### src/rtl/piso_serializer.sv
// Parallel-in/serial-out serializer: one WIDTH-bit word per valid/ready handshake,
// shifted out MSB-first with an optional forced idle gap between words.
module piso_serializer #(
    parameter int WIDTH = 4,
    parameter int GAP   = 0
) (
    input  logic             clk,
    input  logic             rst,
    input  logic [WIDTH-1:0] din,
    input  logic             din_valid,
    output logic             din_ready,
    output logic             sout,
    output logic             sout_valid,
    output logic             sout_last,
    output logic             busy
);

    localparam int              CW       = $clog2(WIDTH);
    localparam logic [CW-1:0]   LAST_IDX = CW'(WIDTH - 1);
    localparam logic [3:0]      GAP_LOAD = 4'(GAP);

    typedef enum logic [1:0] {
        S_IDLE,
        S_SHIFT,
        S_GAP
    } state_e;

    state_e           state_q, state_d;
    logic [WIDTH-1:0] shreg_q, shreg_d;
    logic [CW-1:0]    bitcnt_q, bitcnt_d;
    logic [3:0]       gapcnt_q, gapcnt_d;
    logic             sout_valid_q, sout_valid_d;
    logic             sout_last_q, sout_last_d;

    logic last_bit;
    logic handshake;

    assign last_bit  = (state_q == S_SHIFT) && (bitcnt_q == '0);
    // Ready is gated by reset so upstream never sees a handshake while held in reset.
    assign din_ready = rst && ((state_q == S_IDLE) || (last_bit && (GAP == 0)));
    assign handshake = din_valid && din_ready;

    always_comb begin
        // NOTE: every next-state signal gets a default first so no path infers a latch.
        state_d  = state_q;
        shreg_d  = shreg_q;
        bitcnt_d = bitcnt_q;
        gapcnt_d = gapcnt_q;

        case (state_q)
            S_IDLE: begin
                if (handshake) begin
                    state_d  = S_SHIFT;
                    shreg_d  = din;
                    bitcnt_d = LAST_IDX;
                end
            end
            S_SHIFT: begin
                // Zero fill leaves the register clear once a word has fully drained.
                shreg_d = shreg_q << 1;
                if (bitcnt_q != '0) begin
                    bitcnt_d = bitcnt_q - CW'(1);
                end else if (GAP > 0) begin
                    state_d  = S_GAP;
                    gapcnt_d = GAP_LOAD;
                end else if (handshake) begin
                    shreg_d  = din;
                    bitcnt_d = LAST_IDX;
                end else begin
                    state_d = S_IDLE;
                end
            end
            S_GAP: begin
                gapcnt_d = gapcnt_q - 4'd1;
                if (gapcnt_q <= 4'd1) begin
                    state_d  = S_IDLE;
                    gapcnt_d = 4'd0;
                end
            end
            default: begin
                state_d = S_IDLE;
            end
        endcase

        sout_valid_d = (state_d == S_SHIFT);
        sout_last_d  = sout_valid_d && (bitcnt_d == '0);
    end

    always_ff @(posedge clk or negedge rst) begin
        if (!rst) begin
            state_q      <= S_IDLE;
            shreg_q      <= '0;
            bitcnt_q     <= '0;
            gapcnt_q     <= '0;
            sout_valid_q <= 1'b0;
            sout_last_q  <= 1'b0;
        end else begin
            // NOTE: sequential state uses non-blocking assignment so all flops update together.
            state_q      <= state_d;
            shreg_q      <= shreg_d;
            bitcnt_q     <= bitcnt_d;
            gapcnt_q     <= gapcnt_d;
            sout_valid_q <= sout_valid_d;
            sout_last_q  <= sout_last_d;
        end
    end

    assign sout       = shreg_q[WIDTH-1];
    assign sout_valid = sout_valid_q;
    assign sout_last  = sout_last_q;
    assign busy       = (state_q != S_IDLE);

endmodule

### config.mk
export PLATFORM = ihp-sg13g2
export DESIGN_NAME = piso_serializer
export DESIGN_NICKNAME = d
export VERILOG_FILES = /design/src/rtl/piso_serializer.sv
export SDC_FILE = /design/constraint.sdc
export NUM_CORES = 1
export LEC_CHECK = 0
export BUFFER_PORTS_ARGS = -buffer_cell sg13g2_buf_2
export CORE_AREA = 30 30 93 96
export CTS_BUF_LIST = sg13g2_buf_8 sg13g2_buf_16
export CTS_CLUSTER_SIZE = 4
export DETAILED_ROUTE_END_ITERATION = 10
export DIE_AREA = 0 0 123 126
export REMOVE_ABC_BUFFERS = 1
export SYNTH_ARGS = -nofsm -noshare
export SYNTH_HDL_FRONTEND = slang
export SYNTH_SLANG_ARGS = --single-unit
### constraint.sdc
create_clock -name clk -period 0.8 [get_ports clk]
set_input_delay 0.2 -clock clk [delete_from_list [all_inputs] [get_ports clk]]
set_output_delay 0.2 -clock clk [all_outputs]
set_load 0.005 [all_outputs]
### ihp-sg13g2_excerpts/config.mk
# From ihp-sg13g2/config.mk (excerpt)
# A value set with ?= is a default, which the design's own settings replace.
export DONT_USE_CELLS += \
sg13g2_lgcp_1 \
sg13g2_sighold \
sg13g2_slgcp_1 \
sg13g2_dfrbp_2
export IO_PLACER_V ?= Metal2
export IO_PLACER_H ?= Metal3
export MIN_ROUTING_LAYER    ?= Metal2
export MAX_ROUTING_LAYER    ?= Metal5
### ihp-sg13g2_excerpts/tech.lef
# From ihp-sg13g2/lef/sg13g2_tech.lef (excerpt)
LAYER Metal2
  TYPE ROUTING ;
  DIRECTION VERTICAL ;
  PITCH 0.48 ;
  WIDTH 0.20 ;
END Metal2
LAYER Metal3
  TYPE ROUTING ;
  DIRECTION HORIZONTAL ;
  PITCH 0.42 ;
  WIDTH 0.20 ;
END Metal3
LAYER Metal4
  TYPE ROUTING ;
  DIRECTION VERTICAL ;
  PITCH 0.48 ;
  WIDTH 0.20 ;
END Metal4
LAYER Metal5
  TYPE ROUTING ;
  DIRECTION HORIZONTAL ;
  PITCH 0.42 ;
  WIDTH 0.20 ;
END Metal5
# From ihp-sg13g2/lef/sg13g2_stdcell.lef (excerpt)
SITE CoreSite
  CLASS CORE ;
  SIZE 0.48 BY 3.78 ;
END CoreSite
### ihp-sg13g2_excerpts/setRC.tcl
# From ihp-sg13g2/setRC.tcl (excerpt)
# Resistance in kohm and capacitance in pF, per um of wire. Final timing uses extracted values instead.
set_layer_rc -layer Metal2 -resistance 2.53519E-03 -capacitance 1.69121E-04
set_layer_rc -layer Metal3 -resistance 1.54329E-03 -capacitance 1.82832E-04
set_layer_rc -layer Metal4 -resistance 6.31424E-04 -capacitance 1.66454E-04
set_layer_rc -layer Metal5 -resistance 6.84051E-04 -capacitance 8.57431E-05
set_wire_rc -signal -resistance 2.07259E-03 -capacitance 1.73072E-04
set_wire_rc -clock -resistance 2.48603E-03 -capacitance 1.44812E-04
### ihp-sg13g2_excerpts/cells.lib
/* Parts of the Liberty data used for synthesis and timing (excerpt, values as in the source).
   Cells: for some kinds of gate, the type with the most instances after synthesis (run 1). It also
   covers part of the worst setup path after synthesis (run 1). Some of that path's arcs have their
   delay table, with only the index points near the path's slews and loads. Where several tables fit
   an arc's edges, the slowest sets its delay; tables that set no delay on this path are left out.
   Other cells, attributes and tables are omitted. */
/* ihp-sg13g2/lib/sg13g2_stdcell_typ_1p20V_25C.lib */
library (sg13g2_stdcell_typ_1p20V_25C) {
  delay_model : table_lookup;
  capacitive_load_unit (1,pf);
  leakage_power_unit : "1pW";
  time_unit : "1ns";
  voltage_unit : "1V";
  input_threshold_pct_fall : 50;
  input_threshold_pct_rise : 50;
  nom_temperature : 25;
  nom_voltage : 1.2;
  output_threshold_pct_fall : 50;
  output_threshold_pct_rise : 50;
  slew_lower_threshold_pct_fall : 20;
  slew_lower_threshold_pct_rise : 20;
  slew_upper_threshold_pct_fall : 80;
  slew_upper_threshold_pct_rise : 80;
  operating_conditions (sg13g2_stdcell_typ_1p20V_25C) {
    process : 1;
    temperature : 25;
    voltage : 1.2;
  }
  lu_table_template (TIMING_DELAY_7x7ds1) {
    variable_1 : input_net_transition;
    variable_2 : total_output_net_capacitance;
  }
  cell (sg13g2_buf_2) {
    area : 9.072;
    pin (X) {
      direction : "output";
      function : "A";
      timing () {
        related_pin : "A";
        timing_sense : positive_unate;
        timing_type : combinational;
        cell_rise (TIMING_DELAY_7x7ds1) {
          index_1 ("0.0186, 0.0966, 0.174");
          index_2 ("0.001, 0.0468, 0.078");
          values ( \
            "0.0560683, 0.126202, 0.169967", \
            "0.0935084, 0.164723, 0.20844", \
            "0.117733, 0.190429, 0.234213" \
          );
        }
      }
    }
    pin (A) {
      direction : "input";
      capacitance : 0.00261926;
    }
  }
  cell (sg13g2_dfrbpq_1) {
    area : 48.9888;
    cell_leakage_power : 510.516;
    pin (Q) {
      direction : "output";
      function : "IQ";
      timing () {
        related_pin : "CLK";
        timing_sense : non_unate;
        timing_type : rising_edge;
        cell_rise (TIMING_DELAY_7x7ds1) {
          index_1 ("0.0186, 0.0966, 0.174");
          index_2 ("0.001, 0.0234, 0.039");
          values ( \
            "0.156312, 0.221556, 0.264872", \
            "0.193883, 0.259702, 0.303134", \
            "0.219552, 0.28525, 0.328671" \
          );
        }
      }
    }
    pin (CLK) {
      direction : "input";
      capacitance : 0.00276968;
    }
    pin (D) {
      direction : "input";
      capacitance : 0.00141962;
    }
    pin (RESET_B) {
      direction : "input";
      capacitance : 0.00508666;
    }
    ff (IQ,IQN) {
      clear : "RESET_B'";
      clocked_on : "CLK";
      next_state : "D";
    }
  }
  cell (sg13g2_inv_1) {
    area : 5.4432;
    cell_leakage_power : 63.0032;
    pin (Y) {
      direction : "output";
      function : "!(A)";
    }
    pin (A) {
      direction : "input";
      capacitance : 0.00286745;
    }
  }
  cell (sg13g2_mux2_1) {
    area : 18.144;
    cell_leakage_power : 246.339;
    pin (X) {
      direction : "output";
      function : "(!S*A0)+(S*A1)";
      timing () {
        related_pin : "A1";
        timing_sense : positive_unate;
        timing_type : combinational;
        cell_fall (TIMING_DELAY_7x7ds1) {
          index_1 ("0.0186, 0.0966");
          index_2 ("0.001, 0.0234");
          values ( \
            "0.0969935, 0.171768", \
            "0.128675, 0.204437" \
          );
        }
      }
      timing () {
        related_pin : "S";
        timing_sense : negative_unate;
        timing_type : combinational;
        when : "(A0 * !A1)";
        cell_fall (TIMING_DELAY_7x7ds1) {
          index_1 ("0.0186, 0.0966");
          index_2 ("0.001, 0.0234");
          values ( \
            "0.138607, 0.204684", \
            "0.171992, 0.237997" \
          );
        }
      }
    }
    pin (A0) {
      direction : "input";
      capacitance : 0.00278055;
    }
    pin (A1) {
      direction : "input";
      capacitance : 0.00288461;
    }
    pin (S) {
      direction : "input";
      capacitance : 0.00505031;
    }
  }
  cell (sg13g2_nor2_1) {
    area : 7.2576;
    cell_leakage_power : 82.9235;
    pin (Y) {
      direction : "output";
      function : "!(A+B)";
    }
    pin (A) {
      direction : "input";
      capacitance : 0.00304068;
    }
    pin (B) {
      direction : "input";
      capacitance : 0.00291906;
    }
  }
  cell (sg13g2_nor2b_1) {
    area : 9.072;
    pin (Y) {
      direction : "output";
      function : "!(A+!B_N)";
      timing () {
        related_pin : "B_N";
        timing_sense : positive_unate;
        timing_type : combinational;
        cell_rise (TIMING_DELAY_7x7ds1) {
          index_1 ("0.0186, 0.0966");
          index_2 ("0.001, 0.0234");
          values ( \
            "0.0718906, 0.203199", \
            "0.105429, 0.236985" \
          );
        }
      }
    }
    pin (A) {
      direction : "input";
      capacitance : 0.00292348;
    }
    pin (B_N) {
      direction : "input";
      capacitance : 0.00226593;
    }
  }
  cell (sg13g2_o21ai_1) {
    area : 9.072;
    cell_leakage_power : 126.64;
    pin (Y) {
      direction : "output";
      function : "!((A1+A2)*B1)";
    }
    pin (A1) {
      direction : "input";
      capacitance : 0.00337155;
    }
    pin (A2) {
      direction : "input";
      capacitance : 0.0033406;
    }
    pin (B1) {
      direction : "input";
      capacitance : 0.00320963;
    }
  }
}
# Word-level counts from Yosys, hierarchy flattened
# Index checks and enable logic that the tools add are counted.
# W data, S select, Z words.
# classes
add_sub_neg	2
n_lt_le_gt_ge	1
eq_ne	4
muxes	13
reduce_logical	12
# op_table
op	n
$mux W4	4
$mux W2	6
$pmux W4 S2	1
$logic_not A2 Y1	3
$pmux W2 S3	1
$reduce_bool A2 Y1	3
$eq A2 B1 Y1 const B	2
$le A4 B1 Y1 const B	1
$logic_and A1 B1 Y1	4
$pmux W2 S2	1
$sub A4 B1 Y4 const B	1
$eq A2 B2 Y1 const B	1
$ne A2 B2 Y1 const B	1
$reduce_and A2 Y1	1
$sub A2 B1 Y2 const B	1
$logic_or A1 B1 Y1	1
# totals
register_bits	14
input_bits	7
output_inout_bits	5

# Longest topological paths before layout
# Gate-level depths: netlist (run 1).
# logic_depth
depth_word	10
depth_mapped	4
mapped_depth_nobuf	3

# Least setup slack after synthesis (run 1)
# Ideal clock, no wire load.
# synth_timing
path_kind	register to register
start	reg state_q[0]
end	reg shreg_q[2]
setup_ns	0.122
arrival_time_ns	0.689
setup_slack_ns	-0.010
path_stages_with_launch	5
path_buffers	1
path_cell_list	dfrbpq_1 -> nor2b_1 -> buf_2 -> mux2_1 -> mux2_1
# synth_via
elab_chain_len	8
word_cells_on_any_way	12
# synth_rtl
element	line_no	rtl
from (decl)	28	state_e state_q, state_d;
from (signal assigned)	99	state_q <= state_d;
$eq A2 B1 Y1	38, 50	
$logic_and A1 B1 Y1	38	assign last_bit = (state_q == S_SHIFT) && (bitcnt_q == '0);
$logic_or A1 B1 Y1	40	assign din_ready = rst && ((state_q == S_IDLE) || (last_bit && (GAP == 0)));
$logic_and A1 B1 Y1	40	
$logic_and A1 B1 Y1	41	assign handshake = din_valid && din_ready;
$mux W4	66	end else if (handshake) begin
$mux W4	61	if (bitcnt_q != '0) begin
$pmux W4 S2	50	case (state_q)
to (signal assigned)	100	shreg_q <= shreg_d;
to (decl)	29	logic [WIDTH-1:0] shreg_q, shreg_d;
# Parallel ways exist; a longest one is shown, timed or not.
# A chain may end at the register's enable or synchronous reset.

# Worst setup path in the final report (run 1)
# layout_timing
start	reg state_q[0]
end	out din_ready
# layout_via
elab_chain_len	4
word_cells_on_any_way	5
# layout_rtl
element	line_no	rtl
$eq A2 B1 Y1	38	
$logic_and A1 B1 Y1	38	
$logic_or A1 B1 Y1 *	40	
$logic_and A1 B1 Y1 *	40	
to (decl)	11	output logic din_ready,
# Mark *: on every way between the ends. The rest lies on a longest branch, timed or not.

# Cells and area after synthesis (run 1), for the excerpt's cell types
# synth_cell_usage
lib_cell	n	total_area_um2
dfrbpq_1	13	636.9
mux2_1	8	145.2
nor2_1	4	29.0
o21ai_1	3	27.2
inv_1	3	16.3
nor2b_1	2	18.1
buf_2	1	9.1
types not in the excerpt (15)	18	195.9
all cells	52	1077.7

# Worst setup path after synthesis (run 1), arc by arc
# Ideal clock, no wire load.
# synth_path_start
path_kind	register to register
launch_clk_at_ns	0.0000
# synth_path_arcs
lib_cell	pins	edge_in_out	input_transition_ns	output_load_pF	cell_delay_ns	t_out_ns
dfrbpq_1	CLK to Q	rise to rise	0.0000	0.0152	0.1886	0.1886
nor2b_1	B_N to Y	rise to rise	0.0716	0.0027	0.1044	0.2930
buf_2	A to X	rise to rise	0.0490	0.0336	0.1208	0.4138
mux2_1	S to X	rise to fall	0.0789	0.0028	0.1698	0.5836
mux2_1	A1 to X	fall to fall	0.0350	0.0014	0.1051	0.6887
# synth_capture
arrival_time_ns	0.6887
required_ns	0.6782
setup_slack_ns	-0.0105

==> flow_summary.toml, run 1 <==
[synth]
synth.yosys.warnings = 1
postSynthAreaPerCell_um2 = 20.7
synth_cells = 52
synth-seq-cells = 13
synth_cell_types = 22
synth-seq-area-share_pct = 59.1
syn_area_um2 = 1080

[power_and_ir_drop]
powerDensity_nw_per_um2 = 1610
internal_power_mw = 1.79
ir_drop_uv = 6360
leakagePower_nw = 168
power_frac_seq_pct = 52.5
switching_share_pct = 20.0
p_switching_uw = 448
pwr-share-comb_pct = 28.0
pwr-share-clk_pct = 19.5

[floorplan]
dieWidth_um = 123
rows = 17
die_h_um = 126
io-pin-count = 12
core_area_um2 = 4010
start_util_pct = 26.9
tap_cells = 0
dieArea_um2 = 15500

[layout]
multiInputGateArea_um2 = 419
nFillCells = 275
areaGrowthSynthToFinish_pct = 29.0
drive_above_1_share_pct = 32.5
final_common_cell = "buf_2"
num_antenna_cells = 0
final_area_um2 = 1390
seqCellArea_um2 = 639
nNetsFinal = 88
final_cell_mix = "buf_2 (15), dfrbpq_1 (12), buf_1 (9)"

[grt]
overflow = 0
antenna_found_initial = 0
grt_max_degree = 9
globalRouteTotalUtil_pct = 1.87
grt_pass1_wl_um = 3110
grt_pass1_vias = 464

[clocking]
clk_path_buf_depth = 2
cts.sink_count = 13
cts_tree = "done"
clk_pin_slew_ps = 30
clock_latency_ps = 130
cts_made_buffers = 3
holdBufCountCts = 0
root_buffer = "buf_8"
cts-htree-levels = 1

[place]
place_area_um2 = 1260
routabilityCongestion = 0.476
portBuffers = 11
place_hpwl_um = 1580

[worst_setup_path]
cp.arrival_ps = 630
ff2ff_setup_slack_ps = -30
crit_family = "flip-flops"
end_kind = "primary output"
path_buf_inv = 2
worst_setup_path_start_kind = "register"
crit_top_cell = "buf_2"
crit_required_ps = 600
cp_max_fo = 4
reg2reg_from = "state_q[0]$_DFF_PN0_"
startpoint = "state_q[0]$_DFF_PN0_"
crit_chain = "buf_2 > o21ai_1 > and2_1 > buf_2"
slowest_delay_ps = 180
critical_path_class = "reg2out"
cpMaxStageDelayCell = "dfrbpq_1"

[timing]
report.final.hold_viol_count = 0
fin_ws_ps = -33.9
fin_skew_ps = 1.94
drv_fanout = 0
rsz0062_at_grt = "yes"
fin_crit_ps = 834
finalSetupViolCount = 4
tns_ps = -69.5
clock.fmax_ghz = 1.20
slew_viol_final = 0
finalCritPeriodShare_pct = 104
worst_pin_slew_ps = 235
relSlewSlack_pct = 90.6
holdWs_ps = 267

[job]
cap_viol_max_count = 0

[run_status]
violations = "setup timing"
status = "complete, but fails checks"

[routing]
drc = 0
drt_iter0_markers = 6
viasPerCell = 5.63
vias = 450
dr.pass1.iters = 4
wl_per_cell_um = 24.9
drtAntennaViolNets = 0
wl_um = 1990

[worst_hold_path]
hold_start = "din[2]"
hold_path_class = "in2reg"
==> worst register-to-register path, delay by kind of cell (launching register included) <==
| kind | cells | stage delay (ps) |
|---|---|---|
| buffers and inverters | 2 | 180 |
| DFF | 1 | 180 |
| and+or+nand+nor | 3 | 350 |
==> metal layers <==
layer	vias to the layer above	GRT usage (%)	routed length, um
Metal1	250	-	-
Metal2	200	4.78	1220
Metal3	0	2.93	770
Metal4	0	0	0
Metal5	-	0	0
==> power by group through the flow <==
stage          clock network [mW]  logic (mW)  registers (mW)
2_1_floorplan                   0       0.303            1.20
3_3_place_gp                    0       0.556            1.18
3_5_place_dp                    0       0.565            1.19
4_1_cts                     0.446       0.622            1.18
5_1_grt                     0.477       0.685            1.19
6_report                    0.436       0.625            1.17
==> sequential cells by signal, summed over array words and instances, names as in the netlist <==
signal     count
bitcnt_q       2
gapcnt_q       4
shreg_q        4
sout_last      1
state_q        2
==> logic make-up (layout without fill, tap and decap cells) <==
family,Yosys count,in the layout,share of synthesized area (%)
AND/OR/NAND/NOR,18,18,16.3
flip-flops,13,13,59.1
AO/OA/AOI/OAI,8,8,7.40
multiplexers,8,8,13.5
buffers and inverters,5,33,3.70
==> cell usage after synthesis <==
cell | number | area share [%]
nand2b_2 | 1 | 1.3
a21oi_1 | 2 | 1.7
nor4_1 | 1 | 1.0
a21o_1 | 1 | 1.2
nor2b_2 | 1 | 1.2
nand2b_1 | 1 | 0.84
nor3_1 | 2 | 1.7
a22oi_1 | 2 | 2.0
and2_1 | 1 | 0.84
nor2b_1 | 2 | 1.7
nand2_1 | 1 | 0.67
inv_1 | 3 | 1.5
and3_1 | 1 | 1.2
or2_1 | 1 | 0.84
buf_2 | 1 | 0.84
buf_4 | 1 | 1.3
nor3_2 | 1 | 1.5
nor2_1 | 4 | 2.7
mux2_1 | 8 | 13
o21ai_1 | 3 | 2.5
nand3_1 | 1 | 0.84
dfrbpq_1 | 13 | 59
==> final timing paths <==
kind | end | cells after the start
worst max-delay path | din_ready | 4
worst min-delay path | shreg_q[2]$_DFFE_PN0P_ | 2
min in group asynchronous | state_q[1]$_DFF_PN0_ | 2
worst min register to register | gapcnt_q[3]$_DFFE_PN0P_ | 2
worst max register to register | gapcnt_q[1]$_DFFE_PN0P_ | 5
max in group asynchronous | bitcnt_q[1]$_DFF_PN0_ | 3
==> metrics by stage <==
step	cells	utilization, %	total power, mW	setup slack, ps
after floorplan	50	-	1.50	-122
after global placement	74	31.4	1.74	-61.8
after detailed placement	74	31.4	1.75	-82.4
after CTS	78	34.0	2.25	-40.8
after global routing	80	34.7	2.35	-79.4
final	80	34.7	2.24	-33.9
==> cell type report <==
cell class                 instances  share of cell area (%)
inverter                           3                    1.17
timing repair buffer              26                    17.2
sequential                        13                    46.0
multi-input combinational         34                    30.2
clock inverter                     1                   0.392
clock buffer                       3                    5.09
==> repair_timing <==
| item | 4_1_cts | 5_1_grt |
|---|---|---|
| pin swaps | 1 | 2 |
| gates resized for setup | 3 | 4 |
| setup buffers | 1 | 2 |
| setup endpoints to repair | 6 | 11 |
(Power assumes the default switching activity.)
==> run 2, diff against run 1 <==
--- a/config.mk
+++ b/config.mk
@@ -7,3 +7,3 @@
 export LEC_CHECK = 0
-export BUFFER_PORTS_ARGS = -buffer_cell sg13g2_buf_2
+export BUFFER_PORTS_ARGS = -buffer_cell sg13g2_buf_4
 export CORE_AREA = 30 30 93 96
==> constraint.sdc (replaced) <==
create_clock -name clk -period 0.8 [get_ports clk]
set_input_delay 0.16 -clock clk [delete_from_list [all_inputs] [get_ports clk]]
set_output_delay 0.16 -clock clk [all_outputs]
set_load 0.005 [all_outputs]
==> flow_summary.toml, run 2 (synthesized netlist as in run 1, its figures left out) <==
[run_status]
status = "complete, but fails checks"
violations = "setup timing"

[place]
pre_cts_slack_ps = -57.2
place_area_um2 = 1340
portBuffers = 11
place_hpwl_um = 1580
placed_cells = 74
routabilityCongestion = 0.474

[routing]
drc = 0
drt_iter0_markers = 12
wl_um = 1930
vias = 425
drtAntennaViolNets = 0
dr.pass1.iters = 4
viasPerCell = 5.31
wl_per_cell_um = 24.2

[clocking]
cts_tree = "done"
root_buffer = "buf_8"
cts-htree-levels = 1
clock_latency_ps = 130
clk_pin_slew_ps = 30
clk_path_buf_depth = 2
holdBufCountCts = 0
cts_made_buffers = 3
cts.sink_count = 13

[layout]
final_common_cell = "dfrbpq_1"
num_antenna_cells = 0
drive_above_1_share_pct = 28.7
final_core_utilization_pct = 35.9
areaGrowthSynthToFinish_pct = 33.7
nNetsFinal = 88
reg_top3 = "gapcnt_q x4, shreg_q x4"
final_area_um2 = 1440
nFillCells = 251
stdcell_count = 80
final_cell_mix = "dfrbpq_1 (12), buf_4 (11), buf_1 (11)"

[power_and_ir_drop]
pwr-share-clk_pct = 19.3
pwr-share-comb_pct = 28.5
power_frac_seq_pct = 52.2
switching_share_pct = 19.6
powerDensity_nw_per_um2 = 1570
ir_drop_uv = 4120
leakagePower_nw = 172
internal_power_mw = 1.81
p_switching_uw = 442
power_mw = 2.26

[grt]
grt_pass1_vias = 459
grt-busiest-layer = "Metal2"
metal3_usage_pct = 2.77
use_metal2_pct = 5.05
grt_max_degree = 8
grt_pass1_wl_um = 2990
overflow = 0
antenna_found_initial = 0
globalRouteTotalUtil_pct = 1.88
grt_use_metal4_pct = 0

[worst_setup_path]
ff2ff_setup_slack_ps = -50
worst_setup_path_start_kind = "register"
slowest_delay_ps = 190
crit_chain = "buf_8 > nor2b_2 > buf_1 > and2_1 > buf_4"
crit_required_ps = 640
end_kind = "primary output"
cp.arrival_ps = 690
cpMaxStageDelayCell = "dfrbpq_2"
cp_max_fo = 3
critical_path_class = "reg2out"

[timing]
fin_ws_ps = -51.2
worst_pin_slew_ps = 191
report.final.hold_viol_count = 0
finalSetupViolCount = 7
slew_viol_final = 0
relSlewSlack_pct = 92.4
fin_crit_ps = 851
fin_skew_ps = 1.46
drv_fanout = 0
clock.fmax_ghz = 1.17
rsz0062_at_grt = "yes"
finalCritPeriodShare_pct = 106

[floorplan]
die_h_um = 126
io-pin-count = 12
dieArea_um2 = 15500
rows = 17
start_util_pct = 26.9
core_area_um2 = 4010
tap_cells = 0
dieWidth_um = 123

[worst_hold_path]
hold_path_class = "in2reg"

[job]
cap_viol_max_count = 0
-- run 2: cell types whose count changed in the layout (fill, tap and decap cells not counted) --
cell / change
buf_8: +1
nor3_1: +1
nor4_2: -1
nor3_2: -1
nor4_1: +1
buf_1: +2
buf_4: +10
nor2b_1: -1
nor2b_2: +1
buf_2: -13
-- run 2: final timing paths --
check / cells after the start / startpoint / end
max in group asynchronous: 3 / rst / shreg_q[1]$_DFFE_PN0P_
setup reg to reg: 6 / state_q[0]$_DFF_PN0_ / shreg_q[0]$_DFFE_PN0P_
min in group asynchronous: 2 / rst / gapcnt_q[0]$_DFFE_PN0P_
hold / removal: 2 / din[3] / shreg_q[3]$_DFFE_PN0P_
setup / recovery: 5 / state_q[1]$_DFF_PN0_ / din_ready
hold reg to reg: 2 / gapcnt_q[3]$_DFFE_PN0P_ / gapcnt_q[3]$_DFFE_PN0P_
-- run 2: layer usage --
metal   vias up  wire length (um)
Metal1      248                 -
Metal5        -                 2
Metal3        6               736
Metal4        2                33
Metal2      169              1160
-- run 2: area by class of cell --
cell class	count	area, um2	area share [%]
clock inverter	1	5.44	0.378
timing repair buffer	26	305	21.2
inverter	3	16.3	1.13
sequential	13	639	44.3
clock buffer	3	70.8	4.91
multi-input combinational	34	405	28.1
-- run 2: metrics by stage --
| stage | TNS (ps) | hold slack [ps] |
|---|---|---|
| floorplan | -460 | 257 |
| global placement | -63.4 | 283 |
| detailed placement | -285 | 291 |
| CTS | -360 | 221 |
| global route | -817 | 217 |
| finish | -241 | 225 |
-- run 2: critical path: cells and delay by family, from the launching register on --
family,cells,cell delay (ps)
buf+inv,3,230
flops,1,190
simple gates,2,130
-- run 2: power groups by stage --
stage               clock network, mW  logic [mW]  registers (mW)
global placement                    0       0.616            1.18
floorplan                           0       0.303            1.20
finish                          0.436       0.643            1.18
global route                    0.469       0.707            1.19
detailed placement                  0       0.632            1.19
CTS                             0.444       0.650            1.18
-- run 2: repair_timing --
action | in CTS | in global routing
setup endpoints to repair | 10 | 12
gates resized for setup | 2 | 1
pin swaps | 3 | 1
setup buffers | 1 | 1
==> run 3, diff against run 2 <==
==> constraint.sdc (replaced) <==
create_clock -name clk -period 0.8 [get_ports clk]
set_input_delay 0.04 -clock clk [delete_from_list [all_inputs] [get_ports clk]]
set_output_delay 0.04 -clock clk [all_outputs]
set_load 0.005 [all_outputs]
==> flow_summary.toml, run 3 (synthesized netlist as in run 1, its figures left out) <==
[routing]
wl_per_cell_um = 24.1
drc = 0
drt_iter0_markers = 9
vias = 441
wl_um = 1950
viasPerCell = 5.44
dr.pass1.iters = 4
drtAntennaViolNets = 0

[layout]
reg_top3 = "gapcnt_q x4, shreg_q x4"
multiInputGateArea_um2 = 423
drive_above_1_share_pct = 35.8
seqCellArea_um2 = 642
areaGrowthSynthToFinish_pct = 37.5
final_area_um2 = 1480
nFillCells = 251
nNetsFinal = 89
final_cell_mix = "dfrbpq_1 (10), buf_4 (10), buf_1 (10)"
num_antenna_cells = 0

[power_and_ir_drop]
ir_drop_uv = 6220
leakagePower_nw = 170
powerDensity_nw_per_um2 = 1550

[floorplan]
die_h_um = 126
dieArea_um2 = 15500
core_area_um2 = 4010
tap_cells = 0
io-pin-count = 12
rows = 17
dieWidth_um = 123
start_util_pct = 26.9

[grt]
antenna_found_initial = 0
globalRouteTotalUtil_pct = 1.84
grt_pass1_wl_um = 3050
grt_pass1_vias = 472
overflow = 0
grt_max_degree = 8

[timing]
finalSetupViolCount = 0
fin_skew_ps = 3.76
slew_viol_final = 0
tns_ps = 0
report.final.hold_viol_count = 0
drv_fanout = 0
relSlewSlack_pct = 91.5
worst_pin_slew_ps = 213
rsz0062_at_grt = "yes"
clock.fmax_ghz = 1.25
fin_crit_ps = 799
fin_ws_ps = 1.17
finalCritPeriodShare_pct = 99.9

[place]
place_area_um2 = 1340
pre_cts_slack_ps = -53.0
portBuffers = 11
routabilityCongestion = 0.474
place_hpwl_um = 1520

[worst_setup_path]
end_kind = "register"
reg2reg_from = "state_q[1]$_DFF_PN0_"
ff2ff_setup_slack_ps = 1
cp.arrival_ps = 810
r2r-end = "shreg_q[2]$_DFFE_PN0P_"
crit_required_ps = 810
rr_worst_depth = 5
critical_path_class = "reg2reg"
cp_max_fo = 7
worst_setup_path_start_kind = "register"

[worst_hold_path]
min_to = "shreg_q[0]$_DFFE_PN0P_"
hold_start = "din[0]"
holdPathStages = 2
hold_path_class = "in2reg"

[clocking]
holdBufCountCts = 0
cts_tree = "done"
cts-htree-levels = 1
cts_made_buffers = 3
cts.sink_count = 13
clk_path_buf_depth = 2
root_buffer = "buf_8"
clk_pin_slew_ps = 30
clock_latency_ps = 130

[job]
cap_viol_max_count = 0

[run_status]
status = "completed"
## run 3: area by class of cell
cell class	instances	share of cell area, %
multi-input combinational	34	28.5
clock inverter	1	0.367
inverter	3	1.10
sequential	13	43.3
timing repair buffer	27	21.9
clock buffer	3	4.77
## run 3: worst max-delay path, stage by stage, from the launching register on
cell      delay, ps
dfrbpq_2        190
buf_8            80
nor2b_2          50
nand3_1         110
buf_8           120
mux2_1          130
## run 3: per-layer routing
metal	part of all wire [%]	wire length [um]	vias to the layer above	global-route usage, %
Metal4	0.77	15	0	0
Metal5	0	0	-	0
Metal1	-	-	248	-
Metal2	59	1140	189	4.51
Metal3	41	794	4	3.02
## run 3: where the power goes
| part | internal [mW] | switching [mW] |
|---|---|---|
| clock | 0.280 | 0.156 |
| sequential | 1.14 | 0.0544 |
| combinational | 0.431 | 0.245 |
## run 3: how the worst max path moves through the flow
stage                     slack, ps                   from                      to  cells past startpoint
final                             1   state_q[1]$_DFF_PN0_  shreg_q[2]$_DFFE_PN0P_                      5
after global routing            -70  bitcnt_q[1]$_DFF_PN0_  shreg_q[2]$_DFFE_PN0P_                      4
after CTS                        -6   state_q[1]$_DFF_PN0_  shreg_q[2]$_DFFE_PN0P_                      5
after detailed placement        -50   state_q[0]$_DFF_PN0_  shreg_q[1]$_DFFE_PN0P_                      3
after global placement          -20   state_q[0]$_DFF_PN0_  shreg_q[1]$_DFFE_PN0P_                      3
after floorplan                -120   state_q[0]$_DFF_PN0_  shreg_q[2]$_DFFE_PN0P_                      3
## run 3: metrics by stage
stage | power (mW) | std cells | utilization [%] | hold slack, ps
after floorplan | 1.50 | 50 | - | 137
after global routing | 2.41 | 81 | 37.0 | 106
after global placement | 1.80 | 74 | 33.4 | 237
after CTS | 2.29 | 81 | 36.1 | 106
after detailed placement | 1.83 | 74 | 33.4 | 241
final | 2.30 | 81 | 37.0 | 104
## run 3: timing repair
| item | CTS | global route |
|---|---|---|
| setup buffers | 3 | 1 |
| endpoints found under the setup margin | 9 | 11 |
| pin swaps | 3 | 2 |
| gates resized for setup | 3 | 8 |
